$ cat src/rtl/arith_wb_arb_pkg.sv
// Shared types for the arithmetic writeback path: functional-unit result
// payload, starvation counter type and default divider FIFO depth.
package arith_wb_arb_pkg;

  typedef struct packed {
    logic [31:0] pc;
    logic [7:0]  id;
    logic [5:0]  prd;
    logic [31:0] rdval;
  } fu_output_t;

  typedef logic [7:0] starve_cnt_t;

  localparam int unsigned ARITH_WB_FIFO_DEPTH = 4;

endpackage

$ cat src/rtl/fu_result_fifo.sv
// Small FIFO of functional-unit results. Pointers carry one extra wrap bit
// so full and empty are distinguishable without an occupancy counter.
module fu_result_fifo
  import arith_wb_arb_pkg::*;
#(
  parameter int unsigned DEPTH = ARITH_WB_FIFO_DEPTH
) (
  input  logic       clk,
  input  logic       rst,
  input  logic       enq,
  input  logic       deq,
  input  logic       flush,
  input  fu_output_t din,
  output logic       full,
  output logic       empty,
  output fu_output_t head
);

  localparam int unsigned AW = $clog2(DEPTH);

  logic [AW:0] wr_q, rd_q;
  fu_output_t  mem_q [DEPTH];
  logic        do_enq, do_deq;

  // Flush wins over any push/pop in the same cycle.
  always_comb begin
    do_enq = enq & ~full & ~flush;
    do_deq = deq & ~empty & ~flush;
    empty  = (wr_q == rd_q);
    full   = (wr_q[AW] != rd_q[AW]) && (wr_q[AW-1:0] == rd_q[AW-1:0]);
    head   = mem_q[rd_q[AW-1:0]];
  end

  // Pointer update; both pointers return to 0 on reset or flush.
  always_ff @(posedge clk) begin
    if (rst || flush) begin
      wr_q <= '0;
      rd_q <= '0;
    end else begin
      if (do_enq) wr_q <= wr_q + 1'b1;
      if (do_deq) rd_q <= rd_q + 1'b1;
    end
  end

  // Storage write; contents need no reset since empty masks them.
  always_ff @(posedge clk) begin
    if (do_enq) mem_q[wr_q[AW-1:0]] <= din;
  end

endmodule

$ cat src/rtl/arith_wb_arb.sv
// Writeback arbiter: the multiplier always owns the port; divider results
// queue in a FIFO and drain into idle slots. A starvation counter asks issue
// for a multiplier bubble when the queue head waits too long.
module arith_wb_arb
  import arith_wb_arb_pkg::*;
#(
  parameter int unsigned DEPTH      = ARITH_WB_FIFO_DEPTH,
  parameter int unsigned STARVE_MAX = 8
) (
  input  logic       clk,
  input  logic       rst,
  input  fu_output_t mul_i,
  input  logic       mul_i_valid,
  input  fu_output_t div_i,
  input  logic       div_i_valid,
  output logic       div_i_ready,
  output fu_output_t wb_o,
  output logic       wb_o_valid,
  output logic       mul_block_o,
  input  logic       squash
);

  localparam starve_cnt_t StarveMax = starve_cnt_t'(STARVE_MAX);

  logic        full, empty, enq, deq;
  fu_output_t  head;
  starve_cnt_t count_q, count_d;

  fu_result_fifo #(
    .DEPTH (DEPTH)
  ) u_fifo (
    .clk   (clk),
    .rst   (rst),
    .enq   (enq),
    .deq   (deq),
    .flush (squash),
    .din   (div_i),
    .full  (full),
    .empty (empty),
    .head  (head)
  );

  // Port selection: multiplier first, FIFO head into idle slots only.
  always_comb begin
    div_i_ready = ~full;
    enq         = div_i_valid & ~full & ~squash;
    deq         = ~squash & ~mul_i_valid & ~empty;
    wb_o_valid  = ~squash & (mul_i_valid | ~empty);
    wb_o        = mul_i_valid ? mul_i : head;
    mul_block_o = (count_q == StarveMax);
  end

  // Starvation count: blocked cycles since the head last drained.
  always_comb begin
    count_d = count_q;
    if (squash || deq) begin
      count_d = '0;
    end else if (!empty && mul_i_valid && count_q != StarveMax) begin
      count_d = count_q + 1'b1;
    end
  end

  // Counter register.
  always_ff @(posedge clk) begin
    if (rst) count_q <= '0;
    else     count_q <= count_d;
  end

endmodule

$ cat config.mk
export PLATFORM = ihp-sg13g2
export DESIGN_NAME = arith_wb_arb
export DESIGN_NICKNAME = d
export VERILOG_FILES = /design/src/rtl/arith_wb_arb_pkg.sv /design/src/rtl/fu_result_fifo.sv /design/src/rtl/arith_wb_arb.sv
export SDC_FILE = /design/constraint.sdc
export NUM_CORES = 1
export LEC_CHECK = 0
export BUFFER_PORTS_ARGS = -buffer_cell sg13g2_buf_2
export CAP_MARGIN = 30
export CORE_MARGIN = 17
export CORE_UTILIZATION = 45
export DETAILED_ROUTE_END_ITERATION = 10
export GPL_TIMING_DRIVEN = 0
export PLACE_DENSITY_LB_ADDON = 0.2
export SLEW_MARGIN = 40
export SYNTH_ARGS = -nofsm -noshare
export SYNTH_HDL_FRONTEND = slang
export SYNTH_SLANG_ARGS = --single-unit
$ cat constraint.sdc
create_clock -name clk -period 1.27 [get_ports clk]
set_input_delay 0.127 -clock clk [delete_from_list [all_inputs] [get_ports clk]]
set_output_delay 0.127 -clock clk [all_outputs]
set_load 0.03 [all_outputs]
* Word level (Yosys, flattened, before mapping)
Memory sizes are Yosys's and may differ from the RTL's. A register that Yosys moved wholly into a read port is not among the register bits.
Cells that the tools add are included.
** Word-level totals
- Bits in writable memories :: 312
- Memories :: 1
- Flip-flop bits (word level) :: 14
- Input bits :: 161
- Logic and storage cells :: 38
- Output and inout port bits :: 81
** Operators by class
- Bitwise gates (word level) :: 14
- Equality and inequality tests :: 5
- Reduce and logical (&&, ||, !) cells :: 7
- $add $sub $neg :: 3
- Multiplexer cells :: 5
** Memory list
- u_fifo.mem_q :: depth 4, bits a word 78, read ports 1, clocked after memory_dff 1, write ports 1, line fu_result_fifo.sv:22 : fu_output_t mem_q [DEPTH];
** Operators by type and width (number)
- $mux 78 :: 1
- $and 1x1->1 :: 9
- $add 8x1->8 const B :: 1
- $eq 8x4->1 const B :: 1
- $ne 8x4->1 const B :: 1
- $add 3x1->3 const B :: 2
- $mux 2 :: 2
- $not 1->1 :: 4
- $eq 3x3->1 :: 1
- $logic_and 1x1->1 :: 3
- $eq 2x2->1 :: 1
- $logic_or 1x1->1 :: 2
- $mux 1 :: 2
- $reduce_or 2->1 :: 1
- $logic_not 1->1 :: 1
- $ne 1x1->1 :: 1
- $or 1x1->1 :: 1

* Logic depth before layout (Yosys ltp)
Gate-level depths: netlist of run 1.
- Depth after elaboration :: 9
- Gate-level depth with buffers :: 9
- Mapped depth without buffers :: 5

* Cells and area by module
A second synthesis of run 1 with hierarchy kept.
** Second synthesis, totals
- Cells, all modules :: 945
- Area, all modules :: 28184.9 µm²
** Modules (own cells, without submodules)
- fu_result_fifo :: seq. area each 15676.4 µm², area an instance 25844.3 µm², cells an instance 806, instances 1
- arith_wb_arb :: seq. area each 391.9 µm², area an instance 2340.6 µm², cells an instance 139, instances 1

* Worst setup path before layout of run 1
No wires, ideal clock.
- Path type :: register to output
- From :: register with a tool-made name
- To :: output port wb_o[57] in the netlist's numbering
- Data arrival time :: 1178 ps
- Slack :: -35 ps
- Buffers on the path :: 3
- Cell stages (with the launch flop) :: 6
- Cells stage by stage :: dfrbpq_1 > buf_1 > buf_2 > buf_2 > mux4_1 > mux2_1
** RTL lines
- end: declaration :: line arith_wb_arb.sv:17 : output fu_output_t wb_o,

==> key figures, run 1 <==
Worst setup path
  – Crit path max-delay cell type: mux4_1
  – CP bufs+invs: 5
  – RR Startpoint: u_fifo.wr_q[0]
  – CP required: roughly 1.1 ns
  – Worst Path Max Fanout: 6
  – WS Path Type: register to output pin
  – Worst setup SP type: register
  – Crit path cell chain: buf_8, buf_16, buf_2, buf_16, mux4_1, mux2_1, buf_8
  – Cell family with most CP delay: buffers and inverters
  – Nature of the critical path endpoint: output pin
  – Crit-path max cell delay: 0.25 ns
  – Critical Path AT: ~1.4 ns

Finish
  – Layout cell share with drive strength beyond 1: between 20% and 30%
  – Final std cells w/o fill: 1815
  – Fillers: ~2.4k
  – NumNets Final: 1971
  – Ant diodes: 0
  – Final instance area: 42900 sq um
  – Area Growth Syn to Fin: 51.2%

Pwr
  – Logic pwr share: 12.2%
  – Sw power: 4900 uW
  – Internal power: roughly 24000 uW
  – Reg power frac: 56.3%
  – Sw Ratio: 17.0%
  – P_leak: 1.68 uW
  – Power per cell area: a little under 700 nW/um^2
  – Peak VDD IR: 9210 uV
  – Clk pwr share: 31.5%

STA
  – Max_slew headroom: approximately nine tenths
  – Final setup fails: 375
  – Post-layout minimum cycle time: approximately 1.5 ns
  – Hold Fails Final Rpt: 0
  – RSZ-0062 raised after global routing: true
  – Period utilization: 116%
  – Max-slew violations: 0
  – Setup ws final: -0.205 ns
  – Slew @ Worst Pin: 0.289 ns
  – Fin Setup TNS: -36.47 ns
  – Max-fanout violation count: 0
  – Hold Slack: 0.0219 ns
  – Peak Freq: 678 MHz
  – Worst Skew: 0.0104 ns

Global route
  – First-pass GRT wire length: about 85 mm
  – Largest net degree at the start of global routing: 11
  – Gr usage total: 9.04%
  – Number of global-route vias before repair: about 11k
  – Antenna violations before repair: 0
  – GRT overflow: 0

Logic synthesis
  – FF+latch count, synth: 328
  – Area share of the largest cell type after synthesis: 56.7%
  – Cells after Synth: between 900 and 1k
  – YS warnings: 1
  – Post-synth top area cell: dfrbpq_1
  – Unique masters post-synth: 33
  – Register area share after synthesis: between 50% and 60%
  – Post-Syn Area per Cell: 29.4 sq um
  – Cell area after synthesis: 28300 sq um
  – Synth top area cells: dfrbpq_1 57%, mux2_1 25%, mux4_1 10%

Detailed routing
  – DR DRC count: 0
  – Final wirelength: 58.3 mm
  – Via-to-Cell Ratio: 5.53
  – Pre-antenna DRT Iters: 4
  – Avg WL per Cell: between 30 and 40 microns
  – Final ANT Viol Nets: 0
  – Vias: 10.0k
  – First DRT Iteration DRCs: 385

Placement
  – DP HPWL: 40.5 mm
  – Area post-placement: 33400 sq um
  – PortBufs: 240
  – Dpl cells: 1592
  – Pre-CTS setup slack: -1.08 ns
  – Gpl congestion: 0.536

Status
  – Violated checks: setup timing
  – Status: finished, violations left

Clocking
  – CTS root buf: buf_8
  – CTS tree: built
  – CTS H-Tree Depth: 3
  – Number of buffers created by CTS: 50
  – Clk buf depth: 3
  – CTS sink count: 328
  – Clock Pin Slew Worst Setup and Hold Paths: 0.03 ns
  – Worst-Skew Late Latency: 0.32 ns

Die
  – Row cnt: 65
  – Die area: 81200 sq um
  – Die Width: roughly 280 microns
  – TAP cells: 0
  – Initial Util: 46.0%
  – Number of top-level pins: 242
  – Core area: 61600 sq um
  – Chip height: 285 microns

Min path
  – HP Start: div_i[77]
  – HP Class: input port to register

Job
  – Max cap viols: 0
==> timing repair <==
action                     CTS  global route
setup endpoints to repair  406           389
pin swaps                    7             6
setup buffers               92            46
hold buffers                36            27
gates cloned                 0             0
hold endpoints to repair    83            48
resized for setup          447           116
==> cell type report <==
cell class,instances,area [sq um],share of cell area (%)
Clock buffer,57,2390,5.58
Timing Repair Buffer,486,9340,21.8
Multi-Input combinational cell,552,11000,25.6
Sequential cell,328,16100,37.5
Tie cell,328,2380,5.55
Inverter,6,50.8,0.119
Buffer,58,1640,3.84
==> sequential cells by signal, indices dropped and copies added, names as in the netlist, named ones only <==
signal / flops
u_fifo.rd_q: 3
u_fifo.wr_q: 3
count_q: 8
u_fifo.mem_q: 312
==> synth_stat cells (all sizes together) <==
cell,count
mux2,391
dfrbpq,328
mux4,78
buf,76
a21oi,15
o21ai,10
nand3,8
nand4,7
inv,6
nor2,6
or4,6
and2,4
nand2,3
nand3b,3
nor3,3
nor4,3
xnor2,3
xor2,3
and4,2
nand2b,2
a21o,1
a22oi,1
nor2b,1
or2,1
or3,1
tiehi,1
==> per-stage QoR <==
step                util [%]  total power [uW]
CTS                     66.9             28700
global route            69.6             29600
global placement        53.5             19000
detailed placement      54.2             19100
finish                  69.6             28800
floorplan                  -             18200
==> power groups by stage <==
| stage | registers (uW) | logic [uW] | clock network (uW) |
|---|---|---|---|
| 6_report | 16200 | 3510 | 9080 |
| 5_1_grt | 16300 | 3750 | 9530 |
| 4_1_cts | 16200 | 3360 | 9130 |
| 3_5_place_dp | 16300 | 2780 | 0 |
| 3_3_place_gp | 16300 | 2710 | 0 |
| 2_1_floorplan | 16200 | 2000 | 0 |
==> final timing paths <==
kind	cells after the start	to	slack (ns)
max reg2reg	11	u_fifo.mem_q[0][37]	-0.15
min	2	u_fifo.mem_q[3][77]	0.02
max	7	wb_o[3]	-0.21
min reg2reg	1	u_fifo.mem_q[3][59]	0.31
==> cells by family after synthesis <==
kind of cell	Yosys count	share of synthesized area, %
compound gates	27	0.884
xor+xnor	6	0.307
mux	469	35.5
buf+inv	82	4.64
simple gates	50	1.90
other cells	1	0.0256
flops	328	56.7
==> cells in the final DEF (no fill, tap or decap) <==
| cell type | n |
|---|---|
| a21o_1 | 1 |
| a21oi_1 | 14 |
| a21oi_2 | 1 |
| a22oi_1 | 1 |
| and2_1 | 4 |
| and4_1 | 2 |
| buf_1 | 49 |
| buf_16 | 167 |
| buf_2 | 179 |
| buf_4 | 64 |
| buf_8 | 79 |
| dfrbpq_1 | 323 |
| dfrbpq_2 | 5 |
| dlygate4sd3_1 | 63 |
| inv_1 | 4 |
| inv_4 | 1 |
| inv_8 | 1 |
| mux2_1 | 391 |
| mux4_1 | 78 |
| nand2_1 | 3 |
| nand2b_1 | 2 |
| nand3_1 | 8 |
| nand3b_1 | 3 |
| nand4_1 | 7 |
| nor2_1 | 6 |
| nor2b_1 | 1 |
| nor3_1 | 1 |
| nor3_2 | 2 |
| nor4_2 | 3 |
| o21ai_1 | 10 |
| or2_1 | 1 |
| or3_1 | 1 |
| or4_1 | 6 |
| tiehi | 328 |
| xnor2_1 | 3 |
| xor2_1 | 3 |
==> layer usage <==
metal   wire length [microns]  share of wire, %  global-route usage, %
Metal5                      0                 0                      0
Metal4                    567              0.97                 0.0105
Metal3                  25600                44                   14.7
Metal2                  32100                55                   22.2
Power figures use the tool's default switching activity.
==> inputs of run 2 (changes only) <==
--- a/config.mk
+++ b/config.mk
@@ -7,8 +7,10 @@
 export LEC_CHECK = 0
 export BUFFER_PORTS_ARGS = -buffer_cell sg13g2_buf_2
 export CAP_MARGIN = 30
+export CELL_PAD_IN_SITES_DETAIL_PLACEMENT = 0
+export CELL_PAD_IN_SITES_GLOBAL_PLACEMENT = 2
 export CORE_MARGIN = 17
-export CORE_UTILIZATION = 45
+export CORE_UTILIZATION = 39
 export DETAILED_ROUTE_END_ITERATION = 10
 export GPL_TIMING_DRIVEN = 0
 export PLACE_DENSITY_LB_ADDON = 0.2
==> run 2 against run 1 <==
- the flow still finishes with violations (setup timing)
- clock power up 0.4%
- final area rose by 0.43%
- setup slack about the same
- power about the same
- largest cell class unchanged
- highest routed layer unchanged
==> key figures, run 2 (synthesized netlist as in run 1, its figures left out) <==
STA
  – Max-slew violations: 0 (unchanged)
  – Slew @ Worst Pin: 0.278 ns (was 0.289 ns)
  – Worst Skew: 0.00785 ns (was 0.0104 ns)
  – Setup ws final: -0.205 ns (about the same)
  – Hold Fails Final Rpt: 0 (unchanged)
  – Max-fanout violation count: 0 (unchanged)
  – RSZ-0062 raised after global routing: true (unchanged)
  – Post-layout minimum cycle time: 1.48 ns (about the same)
  – Fin Setup TNS: -36.12 ns (was -36.47 ns)
  – Period utilization: 116% (about the same)
  – Max_slew headroom: 88.9% (was 88.5%)
  – Peak Freq: 678 MHz (about the same)
  – Final setup fails: 381 (was 375)

Worst setup path
  – RR Startpoint: u_fifo.rd_q[1] (was u_fifo.wr_q[0])
  – FF-to-FF setup slack: -0.16 ns (was -0.15 ns)
  – Critical Path AT: 1.35 ns (about the same)
  – Worst Setup EP: wb_o[57] (was wb_o[3])
  – CP required: 1.14 ns (about the same)
  – WS Path Type: register to output pin (unchanged)
  – Worst setup SP type: register (unchanged)
  – Worst Path Max Fanout: 8 (was 6)
  – Capturing point of the worst reg2reg path: u_fifo.mem_q[3][70] (was u_fifo.mem_q[0][37])
  – Nature of the critical path endpoint: output pin (unchanged)
  – Worst r2r path cells: 12 (was 11)

Clocking
  – Worst-Skew Late Latency: 0.33 ns (was 0.32 ns)
  – CTS tree: built (unchanged)
  – Clock Pin Slew Worst Setup and Hold Paths: 0.03 ns (about the same)
  – Number of buffers created by CTS: 50 (unchanged)
  – Clk buf depth: 3 (unchanged)
  – CTS H-Tree Depth: 3 (unchanged)
  – CTS root buf: buf_8 (unchanged)
  – CTS sink count: 328 (unchanged)

Placement
  – DP HPWL: 41.1 mm (was 40.5 mm)
  – PortBufs: 240 (unchanged)
  – Pre-CTS setup slack: -1.07 ns (was -1.08 ns)
  – Gpl congestion: 0.538 (was 0.536)

Finish
  – Area Growth Syn to Fin: 51.9% (was 51.2%)
  – Layout cell share with drive strength beyond 1: 27.4% (was 27.7%)
  – Most frequent cells in the layout: 390 x mux2_1, 328 x tiehi, 321 x dfrbpq_1 (was 391 x mux2_1, 328 x tiehi, 323 x dfrbpq_1)
  – Max reg flops: 312 (unchanged)
  – Ant diodes: 0 (unchanged)
  – Fillers: 3272 (was 2424)
  – Commonest non-fill, non-tap cell in the layout: mux2_1 (unchanged)
  – NumNets Final: 1978 (was 1971)

Detailed routing
  – First DRT Iteration DRCs: 324 (was 385)
  – Avg WL per Cell: 31.9 microns (was 32.1 microns)
  – Pre-antenna DRT Iters: 4 (unchanged)
  – Vias: 9781 (was 10.0k)
  – Final ANT Viol Nets: 0 (unchanged)
  – Via-to-Cell Ratio: 5.37 (was 5.53)
  – Final wirelength: 58.1 mm (was 58.3 mm)
  – DR DRC count: 0 (unchanged)

Min path
  – HP Class: input port to register (unchanged)
  – HP Start: div_i_valid (was div_i[77])

Pwr
  – Peak VDD IR: 9780 uV (was 9210 uV)
  – Tot Pwr: 28900 uW (was 28800 uW)
  – Power per cell area: 670 nW/um^2 (was 673 nW/um^2)
  – P_leak: 2.25 uW (was 1.68 uW)

Global route
  – Number of global-route vias before repair: 11.2k (about the same)
  – First-pass GRT wire length: 86.0 mm (was 84.7 mm)
  – Gr usage total: 8.05% (was 9.04%)
  – GRT overflow: 0 (unchanged)
  – Antenna violations before repair: 0 (unchanged)
  – Largest net degree at the start of global routing: 9 (was 11)

Die
  – Core area: 71100 sq um (was 61600 sq um)
  – Number of top-level pins: 242 (unchanged)
  – TAP cells: 0 (unchanged)
  – Chip height: 304 microns (was 285 microns)
  – Die Width: 304 microns (was 285 microns)
  – Row cnt: 70 (was 65)
  – Initial Util: 39.8% (was 46.0%)
  – Die area: 92100 sq um (was 81200 sq um)

Status
  – Status: finished, violations left (unchanged)
  – Violated checks: setup timing (unchanged)

Job
  – Max cap viols: 0 (unchanged)
## run 2: cell types whose count changed in the layout (fill, tap and decap cells not counted)
cell           delta
buf_1             -5
mux2_2            +1
mux2_1            -1
buf_8             -2
dfrbpq_2          +2
buf_2             -6
dlygate4sd3_1    +18
dfrbpq_1          -2
buf_4             +2
inv_4             +1
inv_8             -1
## run 2: how the worst min path moves through the flow
| stage | end | slack [ns] | cells after the start |
|---|---|---|---|
| 5_1_grt | u_fifo.wr_q[1] | 0.08 | 4 |
| 4_1_cts | u_fifo.mem_q[1][33] | 0.000005 | 2 |
| 3_5_place_dp | u_fifo.mem_q[2][7] | 0.31 | 1 |
| 3_3_place_gp | u_fifo.mem_q[1][0] | 0.31 | 1 |
| 6_report | u_fifo.wr_q[1] | 0.11 | 4 |
| 2_1_floorplan | u_fifo.wr_q[0] | 0.25 | 2 |
## run 2: repair_timing
action                                 4_1_cts  5_1_grt
gates resized for setup                    488       99
endpoints found under the hold margin      275        8
cloned                                       0        0
setup buffers                               90       50
hold buffers                                78        3
setup endpoints to repair                  406      402
pin swaps                                    9        9
## run 2: where the power goes
group          total, uW  switching [uW]  internal [uW]
registers          16200             464          15800
clock network       9120            3140           5980
logic               3500            1290           2210
## run 2: cell type report
type / instances / area [sq um] / area share (%)
clock buffer: 57 / 2390 / 5.55
timing repair buffer: 496 / 9640 / 22.4
inverter: 6 / 43.5 / 0.101
buffer: 55 / 1530 / 3.55
tie: 328 / 2380 / 5.53
multi-input combinational: 552 / 11000 / 25.5
sequential: 328 / 16100 / 37.4
## run 2: stage by stage
stage,hold slack (ns),area [sq um],instances,utilization [%]
global placement,0.308,32900,1530,46.3
detailed placement,0.309,33400,1593,46.9
CTS,0.00000522,42400,1805,59.5
floorplan,0.246,30700,1290,-
finish,0.114,43000,1822,60.5
global route,0.0793,43000,1822,60.5
## run 2: routing by layer
layer / up-vias / GRT usage [%] / wire length [microns]
Metal5: - / 0 / 0
Metal4: 0 / 0.0184 / 86
Metal3: 38 / 13.2 / 25800
Metal2: 4379 / 19.6 / 32100
Metal1: 5364 / - / -
## run 2: critical path: stages (launching register included)
cell      delay [ns]
dfrbpq_2        0.22
buf_8           0.09
buf_16          0.07
buf_16          0.07
buf_16          0.08
mux4_1          0.25
mux2_1          0.15
buf_8           0.09
==> inputs of run 3 (changes only) <==
--- a/config.mk
+++ b/config.mk
@@ -10,7 +10,8 @@
 export CELL_PAD_IN_SITES_DETAIL_PLACEMENT = 0
 export CELL_PAD_IN_SITES_GLOBAL_PLACEMENT = 2
 export CORE_MARGIN = 17
-export CORE_UTILIZATION = 39
+export CORE_UTILIZATION = 40
+export CTS_BUF_LIST = sg13g2_buf_2 sg13g2_buf_4 sg13g2_buf_8
 export DETAILED_ROUTE_END_ITERATION = 10
 export GPL_TIMING_DRIVEN = 0
 export PLACE_DENSITY_LB_ADDON = 0.2
==> run 3 against run 2 <==
- the run still ends with setup timing unresolved
- fmax increased by 0.30%
- sequential power about the same
- critical path depth unchanged
- register-to-register slack about the same
- core utilization decreased by 2.5 points
- non-clock buffer count decreased by 85
- largest cell class unchanged
- highest routed layer unchanged
==> key figures, run 3 (synthesized netlist as in run 1, its figures left out) <==
Pwr
  – Sw power: 4370 uW (was 4890 uW)
  – Reg power frac: 63.5% (was 56.2%)
  – Internal power: 21100 uW (was 24000 uW)
  – Peak VDD IR: 9470 uV (was 9780 uV)
  – Power per cell area: 636 nW/um^2 (was 670 nW/um^2)
  – Clk pwr share: 23.4% (was 31.6%)
  – Sw Ratio: 17.1% (was 17.0%)
  – Logic pwr share: 13.1% (was 12.1%)
  – P_leak: 2.22 uW (was 2.25 uW)

Global route
  – First-pass GRT wire length: 84.4 mm (was 86.0 mm)
  – Antenna violations before repair: 0 (unchanged)
  – Gr usage total: 8.16% (was 8.05%)
  – Largest net degree at the start of global routing: 11 (was 9)
  – Number of global-route vias before repair: 11.0k (was 11.2k)
  – GRT overflow: 0 (unchanged)

Die
  – Initial Util: 40.9% (was 39.8%)
  – TAP cells: 0 (unchanged)
  – Row cnt: 69 (was 70)
  – Chip height: 300 microns (was 304 microns)
  – Core area: 69200 sq um (was 71100 sq um)
  – Die area: 90100 sq um (was 92100 sq um)
  – Number of top-level pins: 242 (unchanged)
  – Die Width: 300 microns (was 304 microns)

Finish
  – Ant diodes: 0 (unchanged)
  – Max reg flops: 312 (unchanged)
  – Final std cells w/o fill: 1739 (was 1822)
  – Multi-input gate area: 11000 sq um (about the same)
  – Most frequent cells in the layout: 388 x mux2_1, 328 x tiehi, 324 x dfrbpq_1 (was 390 x mux2_1, 328 x tiehi, 321 x dfrbpq_1)
  – Fillers: 3355 (was 3272)
  – Area Growth Syn to Fin: 41.7% (was 51.9%)
  – Layout cell share with drive strength beyond 1: 28.1% (was 27.4%)
  – Core Util, Final: 58.0% (was 60.5%)
  – Commonest non-fill, non-tap cell in the layout: mux2_1 (unchanged)
  – NumNets Final: 1894 (was 1978)
  – Area occupied by registers: 16100 sq um (about the same)

STA
  – Max-fanout violation count: 0 (unchanged)
  – Max-slew violations: 0 (unchanged)
  – Slew @ Worst Pin: 0.230 ns (was 0.278 ns)
  – Post-layout minimum cycle time: 1.47 ns (was 1.48 ns)
  – Fin Setup TNS: -29.45 ns (was -36.12 ns)
  – Setup ws final: -0.201 ns (was -0.205 ns)
  – Worst Skew: 0.00667 ns (was 0.00785 ns)
  – Final setup fails: 338 (was 381)
  – Period utilization: 116% (about the same)
  – RSZ-0062 raised after global routing: true (unchanged)
  – Peak Freq: 680 MHz (was 678 MHz)
  – Max_slew headroom: 90.8% (was 88.9%)
  – Hold Fails Final Rpt: 0 (unchanged)

Placement
  – PortBufs: 240 (unchanged)
  – DP HPWL: 40.8 mm (was 41.1 mm)
  – Gpl congestion: 0.539 (was 0.538)
  – Dpl cells: 1592 (was 1593)

Worst setup path
  – WS Path Type: register to output pin (unchanged)
  – Worst setup SP type: register (unchanged)
  – Most Frequent Cell on Critical Path: buf_8 (was buf_16)
  – Crit path cell chain: buf_8, buf_16, buf_1, buf_8, mux4_1, mux2_1, buf_8 (was buf_8, buf_16, buf_16, buf_16, mux4_1, mux2_1, buf_8)
  – Crit-path max cell delay: 0.24 ns (was 0.25 ns)
  – Nature of the critical path endpoint: output pin (unchanged)
  – Worst Path Max Fanout: 6 (was 8)
  – Critical Path AT: 1.34 ns (was 1.35 ns)
  – Crit path max-delay cell type: mux4_1 (unchanged)
  – CP required: 1.14 ns (about the same)

Clocking
  – CTS sink count: 328 (unchanged)
  – CTS root buf: buf_8 (unchanged)
  – CTS H-Tree Depth: 3 (unchanged)
  – Worst-Skew Late Latency: 0.30 ns (was 0.33 ns)
  – Number of buffers created by CTS: 51 (was 50)
  – CTS tree: built (unchanged)
  – Clk buf depth: 3 (unchanged)
  – Clock Pin Slew Worst Setup and Hold Paths: 0.03 ns (about the same)

Detailed routing
  – Final ANT Viol Nets: 0 (unchanged)
  – Vias: 9505 (was 9781)
  – Final wirelength: 56.6 mm (was 58.1 mm)
  – DR DRC count: 0 (unchanged)
  – Avg WL per Cell: 32.5 microns (was 31.9 microns)
  – First DRT Iteration DRCs: 262 (was 324)
  – Pre-antenna DRT Iters: 4 (unchanged)
  – Via-to-Cell Ratio: 5.47 (was 5.37)

Status
  – Violated checks: setup timing (unchanged)
  – Status: finished, violations left (unchanged)

Min path
  – HP Class: input port to register (unchanged)

Job
  – Max cap viols: 0 (unchanged)
==> run 3: area by class of cell <==
type | instances | share of cell area [%]
clock buffers | 57 | 3.35
flip-flops and latches | 328 | 40.0
clock inverters | 2 | 0.0633
plain buffers | 60 | 4.15
inverters | 6 | 0.0994
tie cells | 328 | 5.93
repair buffers | 406 | 19.0
multi-input cells | 552 | 27.3
==> run 3: metrics by stage <==
stage          hold slack (ns)  setup slack [ns]  area (sq um)  power (uW)
6_report                0.0416            -0.201         40100       25500
2_1_floorplan            0.246           -0.0353         30700       18200
3_3_place_gp             0.308            -0.581         32900       19000
5_1_grt               0.000270            -0.318         40100       26400
3_5_place_dp             0.309             -1.06         33400       19100
4_1_cts                0.00303            -0.247         39800       25600
==> run 3: metal layers <==
layer   vias up  track usage, %  wire (microns)
Metal4        0               0             133
Metal3       35            13.5           25400
Metal2     4263            19.7           31100
Metal5        -               0               0
Metal1     5207               -               -
==> run 3: power groups by stage <==
stage / sequential [uW] / combinational, uW / clock [uW]
after floorplan: 16200 / 2000 / 0
after CTS: 16200 / 3310 / 6080
after global placement: 16300 / 2720 / 0
after detailed placement: 16300 / 2780 / 0
after global routing: 16300 / 3600 / 6480
final: 16200 / 3340 / 5970
==> run 3: path summary, 6_finish.rpt <==
| path | start | to | slack, ns | cells after the start |
|---|---|---|---|---|
| setup / recovery | register | wb_o[0] | -0.20 | 7 |
| hold reg to reg | u_fifo.mem_q[2][44] | u_fifo.mem_q[2][44] | 0.32 | 1 |
| setup reg to reg | u_fifo.wr_q[1] | u_fifo.mem_q[1][63] | -0.16 | 11 |
| hold / removal | div_i[10] | u_fifo.mem_q[3][10] | 0.04 | 2 |
==> run 3: timing repair <==
action / 4_1_cts / 5_1_grt
resized for setup: 489 / 19
hold buffers: 1 / 9
setup buffers: 85 / 11
hold endpoints to repair: 1 / 13
pin swaps: 9 / 4
setup endpoints to repair: 406 / 399
==> run 3: critical path, delay by kind of cell, from the launching register on <==
family | cells | cell delay [ns]
muxes | 2 | 0.39
buffers and inverters | 5 | 0.42
DFF | 1 | 0.23
